<file path="src/rtl/rgb_pwm_fader_if.sv">
// rtl/rgb_pwm_fader_if.sv - target-colour handshake between a colour source and rgb_pwm_fader
interface rgb_pwm_fader_if #(
  parameter int PWM_BITS = 8
);
  logic                    COLOR_VALID;
  logic [3*PWM_BITS-1:0]   COLOR_RGB;
  logic                    COLOR_READY;

  modport master (output COLOR_VALID, output COLOR_RGB, input COLOR_READY);
  modport slave  (input COLOR_VALID, input COLOR_RGB, output COLOR_READY);
endinterface

</file>
<file path="src/rtl/rgb_pwm_fader.sv">
// rtl/rgb_pwm_fader.sv - tri-colour active-low LED PWM with frame-synchronous one-level-per-step fades
module rgb_pwm_fader #(
  parameter int PWM_BITS    = 8,
  parameter int PRESCALE    = 188,
  parameter int FADE_FRAMES = 4
) (
  input  logic            CLK_48,
  input  logic            RST_N,
  rgb_pwm_fader_if.slave  color_if,
  output logic            FADE_BUSY,
  output logic            FRAME_STROBE,
  output logic            LED_R,
  output logic            LED_G,
  output logic            LED_B
);

  localparam int PS_W = (PRESCALE > 1) ? $clog2(PRESCALE) : 1;
  localparam int FC_W = (FADE_FRAMES > 1) ? $clog2(FADE_FRAMES) : 1;
  localparam logic [PS_W-1:0] PS_LAST = PS_W'(PRESCALE - 1);
  localparam logic [FC_W-1:0] FC_LAST = FC_W'(FADE_FRAMES - 1);

  typedef enum logic {S_IDLE, S_FADING} state_e;

  state_e                      state_q, state_d;
  logic [PS_W-1:0]             presc_q, presc_d;
  logic [PWM_BITS-1:0]         pwm_ctr_q, pwm_ctr_d;
  logic [FC_W-1:0]             fade_cnt_q, fade_cnt_d;
  logic [2:0][PWM_BITS-1:0]    cur_q, cur_d;
  logic [2:0][PWM_BITS-1:0]    tgt_q, tgt_d;
  logic [2:0][PWM_BITS-1:0]    shd_q, shd_d;
  logic [2:0]                  led_q, led_d;
  logic                        strobe_q, strobe_d;

  logic tick, frame_evt, accept, all_eq, step, ready;

  assign tick      = (presc_q == PS_LAST);
  assign frame_evt = tick && (&pwm_ctr_q);
  assign accept    = (state_q == S_IDLE) && color_if.COLOR_VALID;
  assign all_eq    = (cur_q == tgt_q);
  assign step      = (state_q == S_FADING) && frame_evt && (fade_cnt_q == FC_LAST);

  always_ff @(posedge CLK_48 or negedge RST_N) begin
    if (!RST_N) begin
      presc_q    <= '0;
      pwm_ctr_q  <= '0;
      fade_cnt_q <= '0;
      cur_q      <= '0;
      tgt_q      <= '0;
      shd_q      <= '0;
      led_q      <= '1;
      strobe_q   <= 1'b0;
    end else begin
      presc_q    <= presc_d;
      pwm_ctr_q  <= pwm_ctr_d;
      fade_cnt_q <= fade_cnt_d;
      cur_q      <= cur_d;
      tgt_q      <= tgt_d;
      shd_q      <= shd_d;
      led_q      <= led_d;
      strobe_q   <= strobe_d;
    end
  end

  // Shadow levels latch the pre-step cur_q, so a step shows from the following frame.
  always_comb begin
    presc_d    = tick ? '0 : presc_q + 1'b1;
    pwm_ctr_d  = tick ? pwm_ctr_q + 1'b1 : pwm_ctr_q;
    shd_d      = frame_evt ? cur_q : shd_q;
    tgt_d      = accept ? color_if.COLOR_RGB : tgt_q;
    strobe_d   = frame_evt;
    fade_cnt_d = fade_cnt_q;
    if (accept) begin
      fade_cnt_d = '0;
    end else if ((state_q == S_FADING) && frame_evt) begin
      fade_cnt_d = step ? '0 : fade_cnt_q + 1'b1;
    end
    cur_d = cur_q;
    led_d = '1;
    for (int i = 0; i < 3; i++) begin
      if (step && (cur_q[i] < tgt_q[i])) begin
        cur_d[i] = cur_q[i] + 1'b1;
      end else if (step && (cur_q[i] > tgt_q[i])) begin
        cur_d[i] = cur_q[i] - 1'b1;
      end
      led_d[i] = ~(pwm_ctr_q < shd_q[i]);
    end
  end

  always_ff @(posedge CLK_48 or negedge RST_N) begin
    if (!RST_N) begin
      state_q <= S_IDLE;
    end else begin
      state_q <= state_d;
    end
  end

  always_comb begin
    state_d = state_q;
    case (state_q)
      S_IDLE:   if (accept) state_d = S_FADING;
      S_FADING: if (all_eq) state_d = S_IDLE;
      default:  state_d = S_IDLE;
    endcase
  end

  always_comb begin
    ready = (state_q == S_IDLE);
  end

  assign color_if.COLOR_READY = ready;
  assign FADE_BUSY            = ~ready;
  assign FRAME_STROBE         = strobe_q;
  assign LED_R                = led_q[2];
  assign LED_G                = led_q[1];
  assign LED_B                = led_q[0];

endmodule

</file>
<file path="src/flat_wrapper.sv">
// flat-port wrapper written by rule: the top's interface ports become plain ports
module rgb_pwm_fader_flat 
#(
  parameter int PWM_BITS    = 8,
  parameter int PRESCALE    = 188,
  parameter int FADE_FRAMES = 4
)
  (CLK_48, RST_N, FADE_BUSY, FRAME_STROBE, LED_R, LED_G, LED_B, color_if_COLOR_VALID, color_if_COLOR_RGB, color_if_COLOR_READY);
  rgb_pwm_fader_if #(.PWM_BITS(PWM_BITS)) color_if_i ();
  input  logic CLK_48;
  input  logic RST_N;
  output logic FADE_BUSY;
  output logic FRAME_STROBE;
  output logic LED_R;
  output logic LED_G;
  output logic LED_B;
  input wire logic [$bits(color_if_i.COLOR_VALID)-1:0] color_if_COLOR_VALID;
  input wire logic [$bits(color_if_i.COLOR_RGB)-1:0] color_if_COLOR_RGB;
  output wire logic [$bits(color_if_i.COLOR_READY)-1:0] color_if_COLOR_READY;
  assign color_if_i.COLOR_VALID = color_if_COLOR_VALID;
  assign color_if_i.COLOR_RGB = color_if_COLOR_RGB;
  assign color_if_COLOR_READY = color_if_i.COLOR_READY;
  rgb_pwm_fader #(.PWM_BITS(PWM_BITS), .PRESCALE(PRESCALE), .FADE_FRAMES(FADE_FRAMES)) u_core (.CLK_48(CLK_48), .RST_N(RST_N), .color_if(color_if_i), .FADE_BUSY(FADE_BUSY), .FRAME_STROBE(FRAME_STROBE), .LED_R(LED_R), .LED_G(LED_G), .LED_B(LED_B));
endmodule
</file>
<file path="config.mk">
export PLATFORM = asap7
export DESIGN_NAME = rgb_pwm_fader_flat
export DESIGN_NICKNAME = d
export VERILOG_FILES = /design/src/rtl/rgb_pwm_fader_if.sv /design/src/rtl/rgb_pwm_fader.sv /design/src/flat_wrapper.sv
export SDC_FILE = /design/constraint.sdc
export NUM_CORES = 1
export LEC_CHECK = 0
export BUFFER_PORTS_ARGS = -buffer_cell BUFx2_ASAP7_75t_R
export CAP_MARGIN = 20
export CORE_UTILIZATION = 50
export CORNER = WC
export CTS_BUF_LIST = BUFx8_ASAP7_75t_R
export DETAILED_ROUTE_END_ITERATION = 8
export HOLD_SLACK_MARGIN = 6.0
export PLACE_DENSITY_LB_ADDON = 0.2
export SYNTH_ARGS = -nofsm -noshare
export SYNTH_HDL_FRONTEND = slang
export SYNTH_SLANG_ARGS = --single-unit
</file>
<file path="constraint.sdc">
# times in ps, capacitances in fF
create_clock -name CLK_48 -period 800 [get_ports CLK_48]
set_clock_uncertainty 20 [all_clocks]
set_input_delay 0 -clock CLK_48 [delete_from_list [all_inputs] [get_ports CLK_48]]
set_output_delay 0 -clock CLK_48 [all_outputs]
set_load 2 [all_outputs]
</file>
==> results.txt, run 1 <==
Fill cells: 818
crit end category: register
Hold/Removal Path Class: input port to register
depth of the most critical reg-to-reg path: 12
final worst path period need: 741.7 ps
DRC violations left: 0
share of cells above drive strength 1: 37.57%
IO buf count: 32
adder-cell share of the synthesized area: 3.379%
I/O Pins: 33
Syn Area/Cell: 0.1464 sq um
Cell Rows: 46
R2R Path End: u_core.cur_q[14]$_DFFE_PN0P_
Die ar.: 215.2 sq um
final core utilization: 61.30%
Comb power frac: 7.6%
initial drt markers: 118
total CTS buffers: 9
outcome: finished clean
relative slew slack: 30.76%
CTS Buffer Depth: 2
DRT Pass-1 Iters: 4
ant diodes: 0
Final GP Congestion: 0.5146
largest net degree at the start of global routing: 57
sequential power share: 44.1%
HP Start: color_if_COLOR_RGB[21]
P&R area growth vs syn: 19.88%
gr usage total: 8.635%
Worst Hold Depth: 5
Max Clock Freq: 1348 MHz
Layout Cells excl Fill: 848
worst setup path class: register to register
drt wl/cell: 1.683 um
period utilisation layout: 92.71%
Seq/Total Area, Yosys: 44.88%
Max Cap Viol: 0
CTS clock-pin slew for the worst setup and hold paths: 27 ps
final setup fails: 0
die width: 14.67 um
fin nets: 781
Clock power frac: 48.3%
synthesized instance count: 548
cts-stage hold buffer count: 84
routed vias/inst: 6.434
worst skew pair latency: 78 ps
Yosys reg bits: 95
compound-gate portion of the synthesized area: 14.30%
sw frac: 28.91%
xor/xnor share of the synthesized area: 10.50%
Leak: 1188 nW
Yosys cell types: 37
multi-input combinational cell area: 38.64 sq um
Post-Syn Area: 80.25 sq um
die height: 14.67 um
via count: 5456
Tightest Pin Transition: 221.6 ps
clock sink count: 95
Simple-Gate Fraction of Synth Area: 19.97%
Net Sw Power: 0.04383 mW
Hold Violations, Final: 0
CP startpoint kind: register
Post-CTS Setup Inserts: 0
vias in the first global route: 5164
Max rail drop VDD: 0.8685 mV
CTS tree: built
largest fanout on the critical path: 7
first-pass GRT wire length: 2403 um
initial core utilization: 51.13%
Post-DP HPWL: 1008 um
RSZ-0062 raised after global routing: false
main combinational cell family by area after synthesis: simple AND/OR/NAND/NOR gates
fin. max-slew vios: 0
R2R setup slack: 58 ps
number of synthesis warnings: 1
core area: 156.9 sq um
Crit path required time: 828 ps
GRT overflow: 0
Seq. cell area: 36.01 sq um
setup TNS: 0 ps
Int Power: 0.1066 mW
final antenna-violating net count: 0
Hold Crit Endpoint: u_core.tgt_q[21]$_DFFE_PN0P_
clock root cell: BUFx8
CP Data Arrival Time: 770 ps
final WL: 1427 um
H-Tree Depth: 3
FF-to-FF Start: u_core.presc_q[3]$_DFF_PN0_
Inst Count DP: 747
Power Dens Cells: 1576 nW/um^2
==> synth_stat cells <==
cell type | number | area, sq um
DFFASRHQNx1 | 95 | 36.01
OR4x1 | 7 | 0.7144
AND3x1 | 30 | 2.624
OR2x2 | 13 | 1.137
INVx2 | 1 | 0.05832
MAJx2 | 16 | 2.100
OAI21x1 | 4 | 0.4666
OA211x2 | 6 | 0.6998
AO22x1 | 3 | 0.3937
AND5x1 | 6 | 0.6998
OA31x2 | 1 | 0.2187
OAI22x1 | 2 | 0.2916
BUFx3 | 2 | 0.1750
INVx1 | 70 | 3.062
NAND2x1 | 24 | 2.100
AOI211x1 | 1 | 0.1750
AOI221x1 | 1 | 0.2041
BUFx2 | 23 | 1.677
AO32x1 | 1 | 0.1166
AND2x2 | 28 | 2.449
XNOR2x2 | 38 | 6.094
AO21x1 | 36 | 3.149
XOR2x2 | 8 | 1.283
AO221x1 | 6 | 0.8748
FAx1 | 3 | 0.6124
OR5x1 | 5 | 0.5832
OA21x2 | 27 | 2.756
TIEHIx1 | 1 | 0.04374
NOR2x1 | 22 | 1.925
BUFx6f | 4 | 0.5832
OR3x1 | 34 | 2.974
AOI21x1 | 10 | 1.166
XNOR2x1 | 6 | 1.050
AND4x1 | 8 | 0.8165
OA22x2 | 3 | 0.4374
AO211x2 | 1 | 0.2333
AOI22x1 | 2 | 0.2916
==> critical path, stage by stage, from the launching register on <==
cell and delay, ps:
DFFASRHQNx1 110, OR3x1 60, OR5x1 83, OR3x1 83
AO21x1 46, OR2x2 47, INVx1 29, FAx1 57
INVx1 27, AND4x1 47, AND3x1 37, OA21x2 33
XNOR2x2 33
==> flip-flops by register name (all words and copies together) (netlist names) <==
register             count
u_core.presc_q           8
u_core.cur_q            24
u_core.state_q           1
u_core.shd_q            24
u_core.fade_cnt_q        2
u_core.pwm_ctr_q         8
u_core.tgt_q            24
u_core.FRAME_STROBE      1
u_core.led_q             3
==> through the flow <==
step	hold WS (ps)	total power, mW	instance area (sq um)	setup slack (ps)
finish	9.112	0.1516	96.20	58.35
global route	6.755	0.1572	96.20	39.79
CTS	6.024	0.1526	96.13	60.25
detailed placement	16.80	0.07612	87.74	66.19
global placement	16.37	0.07608	87.74	79.80
floorplan	-62.84	0.07211	84.36	63.48
==> per-layer routing <==
metal	track usage [%]	vias to the layer above	wire length, um
M7	0	-	0
M5	2.580	0	32
M3	17.57	236	728
M1	-	2124	-
M2	20.21	3070	559
M6	0	0	0
M4	1.861	26	107
==> worst max-delay path by stage <==
stage	from	end	slack (ps)	cells after the start
2_1_floorplan	u_core.presc_q[3]$_DFF_PN0_	u_core.cur_q[6]$_DFFE_PN0P_	63	13
3_3_place_gp	u_core.presc_q[3]$_DFF_PN0_	u_core.cur_q[14]$_DFFE_PN0P_	80	12
3_5_place_dp	u_core.presc_q[3]$_DFF_PN0_	u_core.cur_q[14]$_DFFE_PN0P_	66	12
4_1_cts	u_core.presc_q[3]$_DFF_PN0_	u_core.cur_q[14]$_DFFE_PN0P_	60	12
5_1_grt	u_core.presc_q[3]$_DFF_PN0_	u_core.cur_q[14]$_DFFE_PN0P_	40	12
6_report	u_core.presc_q[3]$_DFF_PN0_	u_core.cur_q[14]$_DFFE_PN0P_	58	12
==> area by class of cell <==
class	count	share of cell area [%]
tie	95	4.319
clock buffer	10	1.819
tap	92	2.789
timing repair buffer	127	9.776
multi-input combinational	352	40.16
clock inverter	6	0.4547
sequential	95	37.44
inverter	71	3.243
==> cells in the final DEF, fill, tap and decap left out, drive strengths merged, types with 4 or more instances in the layout <==
cell type | synthesis | layout
AND2 | 28 | 28
NAND2 | 24 | 24
OR3 | 34 | 34
MAJ | 16 | 16
TIEHI | 1 | 95
XOR2 | 8 | 8
OR4 | 7 | 7
AO221 | 6 | 6
AOI21 | 10 | 10
OR5 | 5 | 5
NOR2 | 22 | 22
OR2 | 13 | 13
AO21 | 36 | 36
BUF | 29 | 137
AND3 | 30 | 30
XNOR2 | 44 | 44
OAI21 | 4 | 4
INV | 71 | 77
AND5 | 6 | 6
OA211 | 6 | 6
OA21 | 27 | 27
AND4 | 8 | 8
DFFASRHQN | 95 | 95
==> power by group through the flow <==
stage               logic [mW]  registers, mW  clock network, mW
floorplan              0.00348         0.0686                  0
global placement       0.00746         0.0686                  0
detailed placement     0.00750         0.0686                  0
CTS                     0.0113         0.0669             0.0744
global route            0.0123         0.0668             0.0780
finish                  0.0116         0.0669             0.0732
==> logic make-up (layout without fill, tap and decap cells) <==
group | after synthesis | after routing
compound gates | 104 | 104
xor+xnor | 52 | 52
fa+ha+maj | 19 | 19
buf+inv | 100 | 214
flops | 95 | 95
other cells | 1 | 95
simple gates | 177 | 177
No activity file was read; power rests on OpenSTA's default activity.
==> run 2: changes to the inputs <==
Settings changed: GPL_TIMING_DRIVEN from default to 0.
Clock period 800 ps to 730 ps, I/O delays scaled along.
==> results.txt, run 2 (synthesis gave the netlist of run 1 again) <==
I/O Pins: 33 (unchanged)
via count: 5715 (+4.7%)
Final Instance Area: 99.07 sq um (+3.0%)
clock sink count: 95 (unchanged)
setup TNS: 0 ps (unchanged)
DRT Pass-1 Iters: 4 (unchanged)
Max Clock Freq: 1393 MHz (+3.3%)
largest fanout on the critical path: 9 (+2)
H-Tree Depth: 3 (unchanged)
Final GP Congestion: 0.5348 (+3.9%)
Max Cap Viol: 0 (unchanged)
worst setup path class: register to register
final antenna-violating net count: 0 (unchanged)
Seq. cell area: 36.01 sq um (unchanged)
share of cells above drive strength 1: 40.08% (+2.5 points)
final WL: 1514 um (+6.1%)
Post-DP HPWL: 1097 um (+8.8%)
Die ar.: 215.2 sq um (unchanged)
Regs by FF count: u_core.cur_q (24), u_core.shd_q (24), u_core.tgt_q (24)
Critical-path top delay cell: DFFASRHQNx1
routed vias/inst: 6.509 (+1.2%)
crit path buf inv count: 4 (+2)
Power Dens Cells: 1656 nW/um^2 (+5.1%)
multi-input combinational cell area: 38.65 sq um (about the same)
Cell Rows: 46 (unchanged)
ant diodes: 0 (unchanged)
period utilisation layout: 98.33% (+5.6 points)
critical path cell sequence: OR3x1 > OR5x1 > BUFx6f > OR3x2 > OR3x1 > BUFx6f > INVx2 > FAx1 > INVx1 > AND3x1 > AND5x1 > AO21x1 > XNOR2x2
CP max stage delay: 97 ps (-13 ps)
Fill cells: 833 (+1.8%)
Max rail drop VDD: 0.7782 mV (-10%)
initial drt markers: 78 (-34%)
fin nets: 812 (+4.0%)
initial core utilization: 51.13% (unchanged)
final setup fails: 0 (unchanged)
final worst path period need: 717.8 ps (-23.87 ps)
worst skew pair latency: 79 ps (about the same)
Tightest Pin Transition: 174.8 ps (-46.74 ps)
P&R area growth vs syn: 23.46%
fin. max-slew vios: 0 (unchanged)
CP Data Arrival Time: 747 ps (-23 ps)
vias in the first global route: 5421 (+5.0%)
first-pass GRT wire length: 2509 um (+4.4%)
most common cell after layout, fill and taps aside: BUFx2
GRT overflow: 0 (unchanged)
Leak: 1266 nW (+6.6%)
Placed Area: 90.10 sq um (+2.7%)
DRC violations left: 0 (unchanged)
crit end category: register
die width: 14.67 um (unchanged)
CTS Buffer Depth: 2 (unchanged)
most frequent cells in the layout: 149 x BUFx2, 95 x DFFASRHQNx1, 95 x TIEHIx1
Hold/Removal Path Class: input port to async pin
Crit path required time: 759 ps (-69 ps)
CP startpoint kind: register
CTS clock-pin slew for the worst setup and hold paths: 25 ps (-2 ps)
Hold Violations, Final: 0 (unchanged)
IO buf count: 32 (unchanged)
relative slew slack: 45.36% (+15 points)
die height: 14.67 um (unchanged)
Crit path max-delay family: simple AND/OR/NAND/NOR gates
outcome: finished clean
largest net degree at the start of global routing: 40 (-30%)
drt wl/cell: 1.724 um (+2.5%)
core area: 156.9 sq um (unchanged)
CTS tree: built
total CTS buffers: 9 (unchanged)
clock root cell: BUFx8
gr usage total: 9.082% (+0.45 points)
## run 2: worst reg2reg max path, stage by stage (launching register included)
cell         delay, ps
DFFASRHQNx1         97
OR3x1               58
OR5x1               73
BUFx6f              37
OR3x2               75
OR3x1               55
BUFx6f              29
INVx2               16
FAx1                32
INVx1               29
AND3x1              44
AND5x1              63
AO21x1              28
XNOR2x2             34
## run 2: through the flow
step                setup slack [ps]  utilization [%]  power, mW  instances  hold WS, ps
floorplan                      3.250                -    0.07893        642       -62.84
global placement              -40.44            56.99    0.08330        766        16.32
detailed placement            -50.50            57.41    0.08416        768        4.150
CTS                            3.091            62.79     0.1650        870        6.250
global route                  -1.957            63.13     0.1698        878        6.515
finish                         12.21            63.13     0.1641        878        7.337
## run 2: final cells by class
type / instances / share of cell area, %
Buffer: 28 / 2.384
Sequential cell: 95 / 36.35
Multi-Input combinational cell: 352 / 39.01
Clock inverter: 5 / 0.3238
Inverter: 71 / 3.164
Timing Repair Buffer: 130 / 10.10
Tap cell: 92 / 2.708
Tie cell: 95 / 4.194
Clock buffer: 10 / 1.766
## run 2: final timing paths
check	from	end	slack [ps]	depth (start not counted)
min in group CLK_48	color_if_COLOR_RGB[23]	u_core.tgt_q[23]$_DFFE_PN0P_	9	5
hold reg to reg	u_core.fade_cnt_q[0]$_DFFE_PN0P_	u_core.fade_cnt_q[0]$_DFFE_PN0P_	73	1
max in group asynchronous	RST_N	u_core.cur_q[17]$_DFFE_PN0P_	506	6
setup reg to reg	u_core.presc_q[4]$_DFF_PN0_	u_core.cur_q[6]$_DFFE_PN0P_	12	13
setup / recovery	u_core.presc_q[4]$_DFF_PN0_	u_core.cur_q[6]$_DFFE_PN0P_	12	13
hold / removal	RST_N	u_core.cur_q[15]$_DFFE_PN0P_	7	4
## run 2: per-layer routing
metal	wire length, um	vias to the layer above	track usage, %	share of wire (%)
M2	567	3215	20.35	37
M1	-	2187	-	-
M6	0	0	0	0
M4	118	27	2.475	7.8
M3	804	286	19.42	53
M5	24	0	1.920	1.6
M7	0	-	0	0
## run 2: repair_timing
item | 4_1_cts | 5_1_grt
pin swaps | 2 | 4
setup endpoints to repair | 5 | 4
gates resized for setup | 2 | 1
endpoints found under the hold margin | 83 | 0
setup buffers | 10 | 9
hold buffers | 77 | 0
## run 2: where the power goes
group	switching [mW]	total, mW	internal (mW)
logic	0.00690	0.0131	0.00514
registers	0	0.0733	0.0731
clock network	0.0395	0.0777	0.0382
==> run 3: changes to the inputs <==
Clock period 730 ps to 830 ps, I/O delays scaled along.
==> results.txt, run 3 (synthesis gave the netlist of run 1 again) <==
largest net degree at the start of global routing: 41 (+2.5%)
H-Tree Depth: 3 (unchanged)
initial core utilization: 51.13% (unchanged)
CP startpoint kind: register
core area: 156.9 sq um (unchanged)
Die ar.: 215.2 sq um (unchanged)
vias in the first global route: 5373 (-0.89%)
CTS clock-pin slew for the worst setup and hold paths: 27 ps (+2 ps)
Inst Count DP: 768 (unchanged)
largest fanout on the critical path: 10 (+1)
ant diodes: 0 (unchanged)
GRT overflow: 0 (unchanged)
Post-CTS Setup Inserts: 0 (-10)
DRC violations left: 0 (unchanged)
via count: 5630 (-1.5%)
Hold/Removal Path Class: input port to async pin
worst skew pair latency: 80 ps (about the same)
worst setup path class: register to register
clock sink count: 95 (unchanged)
first-pass GRT wire length: 2459 um (-2.0%)
Crit path required time: 859 ps (+100 ps)
final WL: 1500 um (-0.92%)
relative slew slack: 40.28% (-5.1 points)
multi-input combinational cell area: 38.64 sq um (about the same)
IO buf count: 32 (unchanged)
period utilisation layout: 96.01% (-2.3 points)
fin. max-slew vios: 0 (unchanged)
CP Data Arrival Time: 826 ps (+79 ps)
final antenna-violating net count: 0 (unchanged)
M4 WL: 118 um (unchanged)
Max Clock Freq: 1255 MHz (-9.9%)
most frequent cells in the layout: 132 x BUFx2, 95 x DFFASRHQNx1, 95 x TIEHIx1
RSZ-0062 raised after global routing: false
Regs by FF count: u_core.cur_q (24), u_core.shd_q (24), u_core.tgt_q (24)
CTS tree: built
total CTS buffers: 9 (unchanged)
gr usage total: 8.903% (-0.18 points)
Final GP Congestion: 0.5296 (-0.97%)
Tightest Pin Transition: 191.1 ps (+16.28 ps)
routed vias/inst: 6.539 (+0.46%)
drt wl/cell: 1.742 um (+1.0%)
final setup fails: 0 (unchanged)
die height: 14.67 um (unchanged)
CTS Buffer Depth: 2 (unchanged)
most common cell after layout, fill and taps aside: BUFx2
Max rail drop VDD: 0.8971 mV (+15%)
share of cells above drive strength 1: 38.49% (-1.6 points)
wl on M2: 572 um (+0.88%)
Max Cap Viol: 0 (unchanged)
Power Dens Cells: 1482 nW/um^2 (-11%)
P&R area growth vs syn: 21.88%
Seq. cell area: 36.01 sq um (unchanged)
Leak: 1233 nW (-2.6%)
final worst path period need: 796.9 ps (+79.12 ps)
die width: 14.67 um (unchanged)
Cell Rows: 46 (unchanged)
DRT Pass-1 Iters: 4 (unchanged)
crit end category: register
Post-DP HPWL: 1085 um (-1.1%)
setup TNS: 0 ps (unchanged)
Fill cells: 828 (-0.60%)
outcome: finished clean
I/O Pins: 33 (unchanged)
clock root cell: BUFx8
initial drt markers: 160 (+110%)
routed length on M3: 772 um (-4.0%)
fin nets: 795 (-2.1%)
Hold Violations, Final: 0 (unchanged)
Layout Cells excl Fill: 861 (-1.9%)
-- run 3: cell types whose count changed in the layout (fill, tap and decap cells not counted), sizes merged --
| cell | previous run | this run |
|---|---|---|
| BUF | 168 | 151 |
-- run 3: layer usage --
metal	track usage, %	up-vias	share of wire (%)
M4	1.991	30	7.9
M6	0	0	0
M7	0	-	0
M1	-	2152	-
M2	20.31	3168	38
M3	18.48	280	51
M5	2.696	0	2.4
-- run 3: final timing paths --
kind	slack [ps]	start	cells past startpoint	endpoint
setup / recovery	33	u_core.presc_q[3]$_DFF_PN0_	13	u_core.cur_q[6]$_DFFE_PN0P_
hold / removal	8	RST_N	4	u_core.tgt_q[13]$_DFFE_PN0P_
setup reg to reg	33	u_core.presc_q[3]$_DFF_PN0_	13	u_core.cur_q[6]$_DFFE_PN0P_
hold reg to reg	65	u_core.presc_q[0]$_DFF_PN0_	0	u_core.presc_q[0]$_DFF_PN0_
max in group asynchronous	634	RST_N	5	u_core.led_q[2]$_DFF_PN1_
min in group CLK_48	9	color_if_COLOR_RGB[19]	5	u_core.tgt_q[19]$_DFFE_PN0P_
-- run 3: worst max-delay path: stages (launching register included) --
cell         delay (ps)
DFFASRHQNx1         112
OR3x1                61
OR5x1                79
BUFx6f               36
OR3x1                80
OR3x1                58
BUFx3                44
INVx2                25
FAx1                 37
INVx1                40
AND3x1               46
AND5x1               62
AO21x1               28
XNOR2x2              33
-- run 3: final cells by class --
| cell class | instances | share of cell area, % |
|---|---|---|
| Multi-Input combinational cell | 352 | 39.51 |
| Sequential cell | 95 | 36.82 |
| Timing Repair Buffer | 112 | 8.885 |
| Tie cell | 95 | 4.249 |
| Inverter | 71 | 3.190 |
| Tap cell | 92 | 2.743 |
| Buffer | 29 | 2.490 |
| Clock buffer | 10 | 1.789 |
| Clock inverter | 5 | 0.3280 |
-- run 3: per-stage QoR --
step                      hold WS, ps  utilization, %  area, sq um  power (mW)  setup slack (ps)
after floorplan                -62.84               -        84.36     0.06954             93.48
after CTS                       6.045           62.32        97.80      0.1453             35.03
after detailed placement        5.933           57.38        90.05     0.07419             38.83
final                           8.059           62.32        97.80      0.1449             33.09
after global routing            6.168           62.32        97.80      0.1494             9.752
after global placement          16.39           56.95        89.38     0.07341             46.79
-- run 3: timing repair --
item,in CTS,in global routing
hold endpoints to repair,122,0
resized for setup,0,0
hold buffers,78,0
-- run 3: report_power, final --
part | total, mW | internal, mW | switching [mW]
sequential | 0.0645 | 0.0643 | 0
clock | 0.0688 | 0.0336 | 0.0351
combinational | 0.0117 | 0.00458 | 0.00611
total | 0.145 | 0.102 | 0.0412
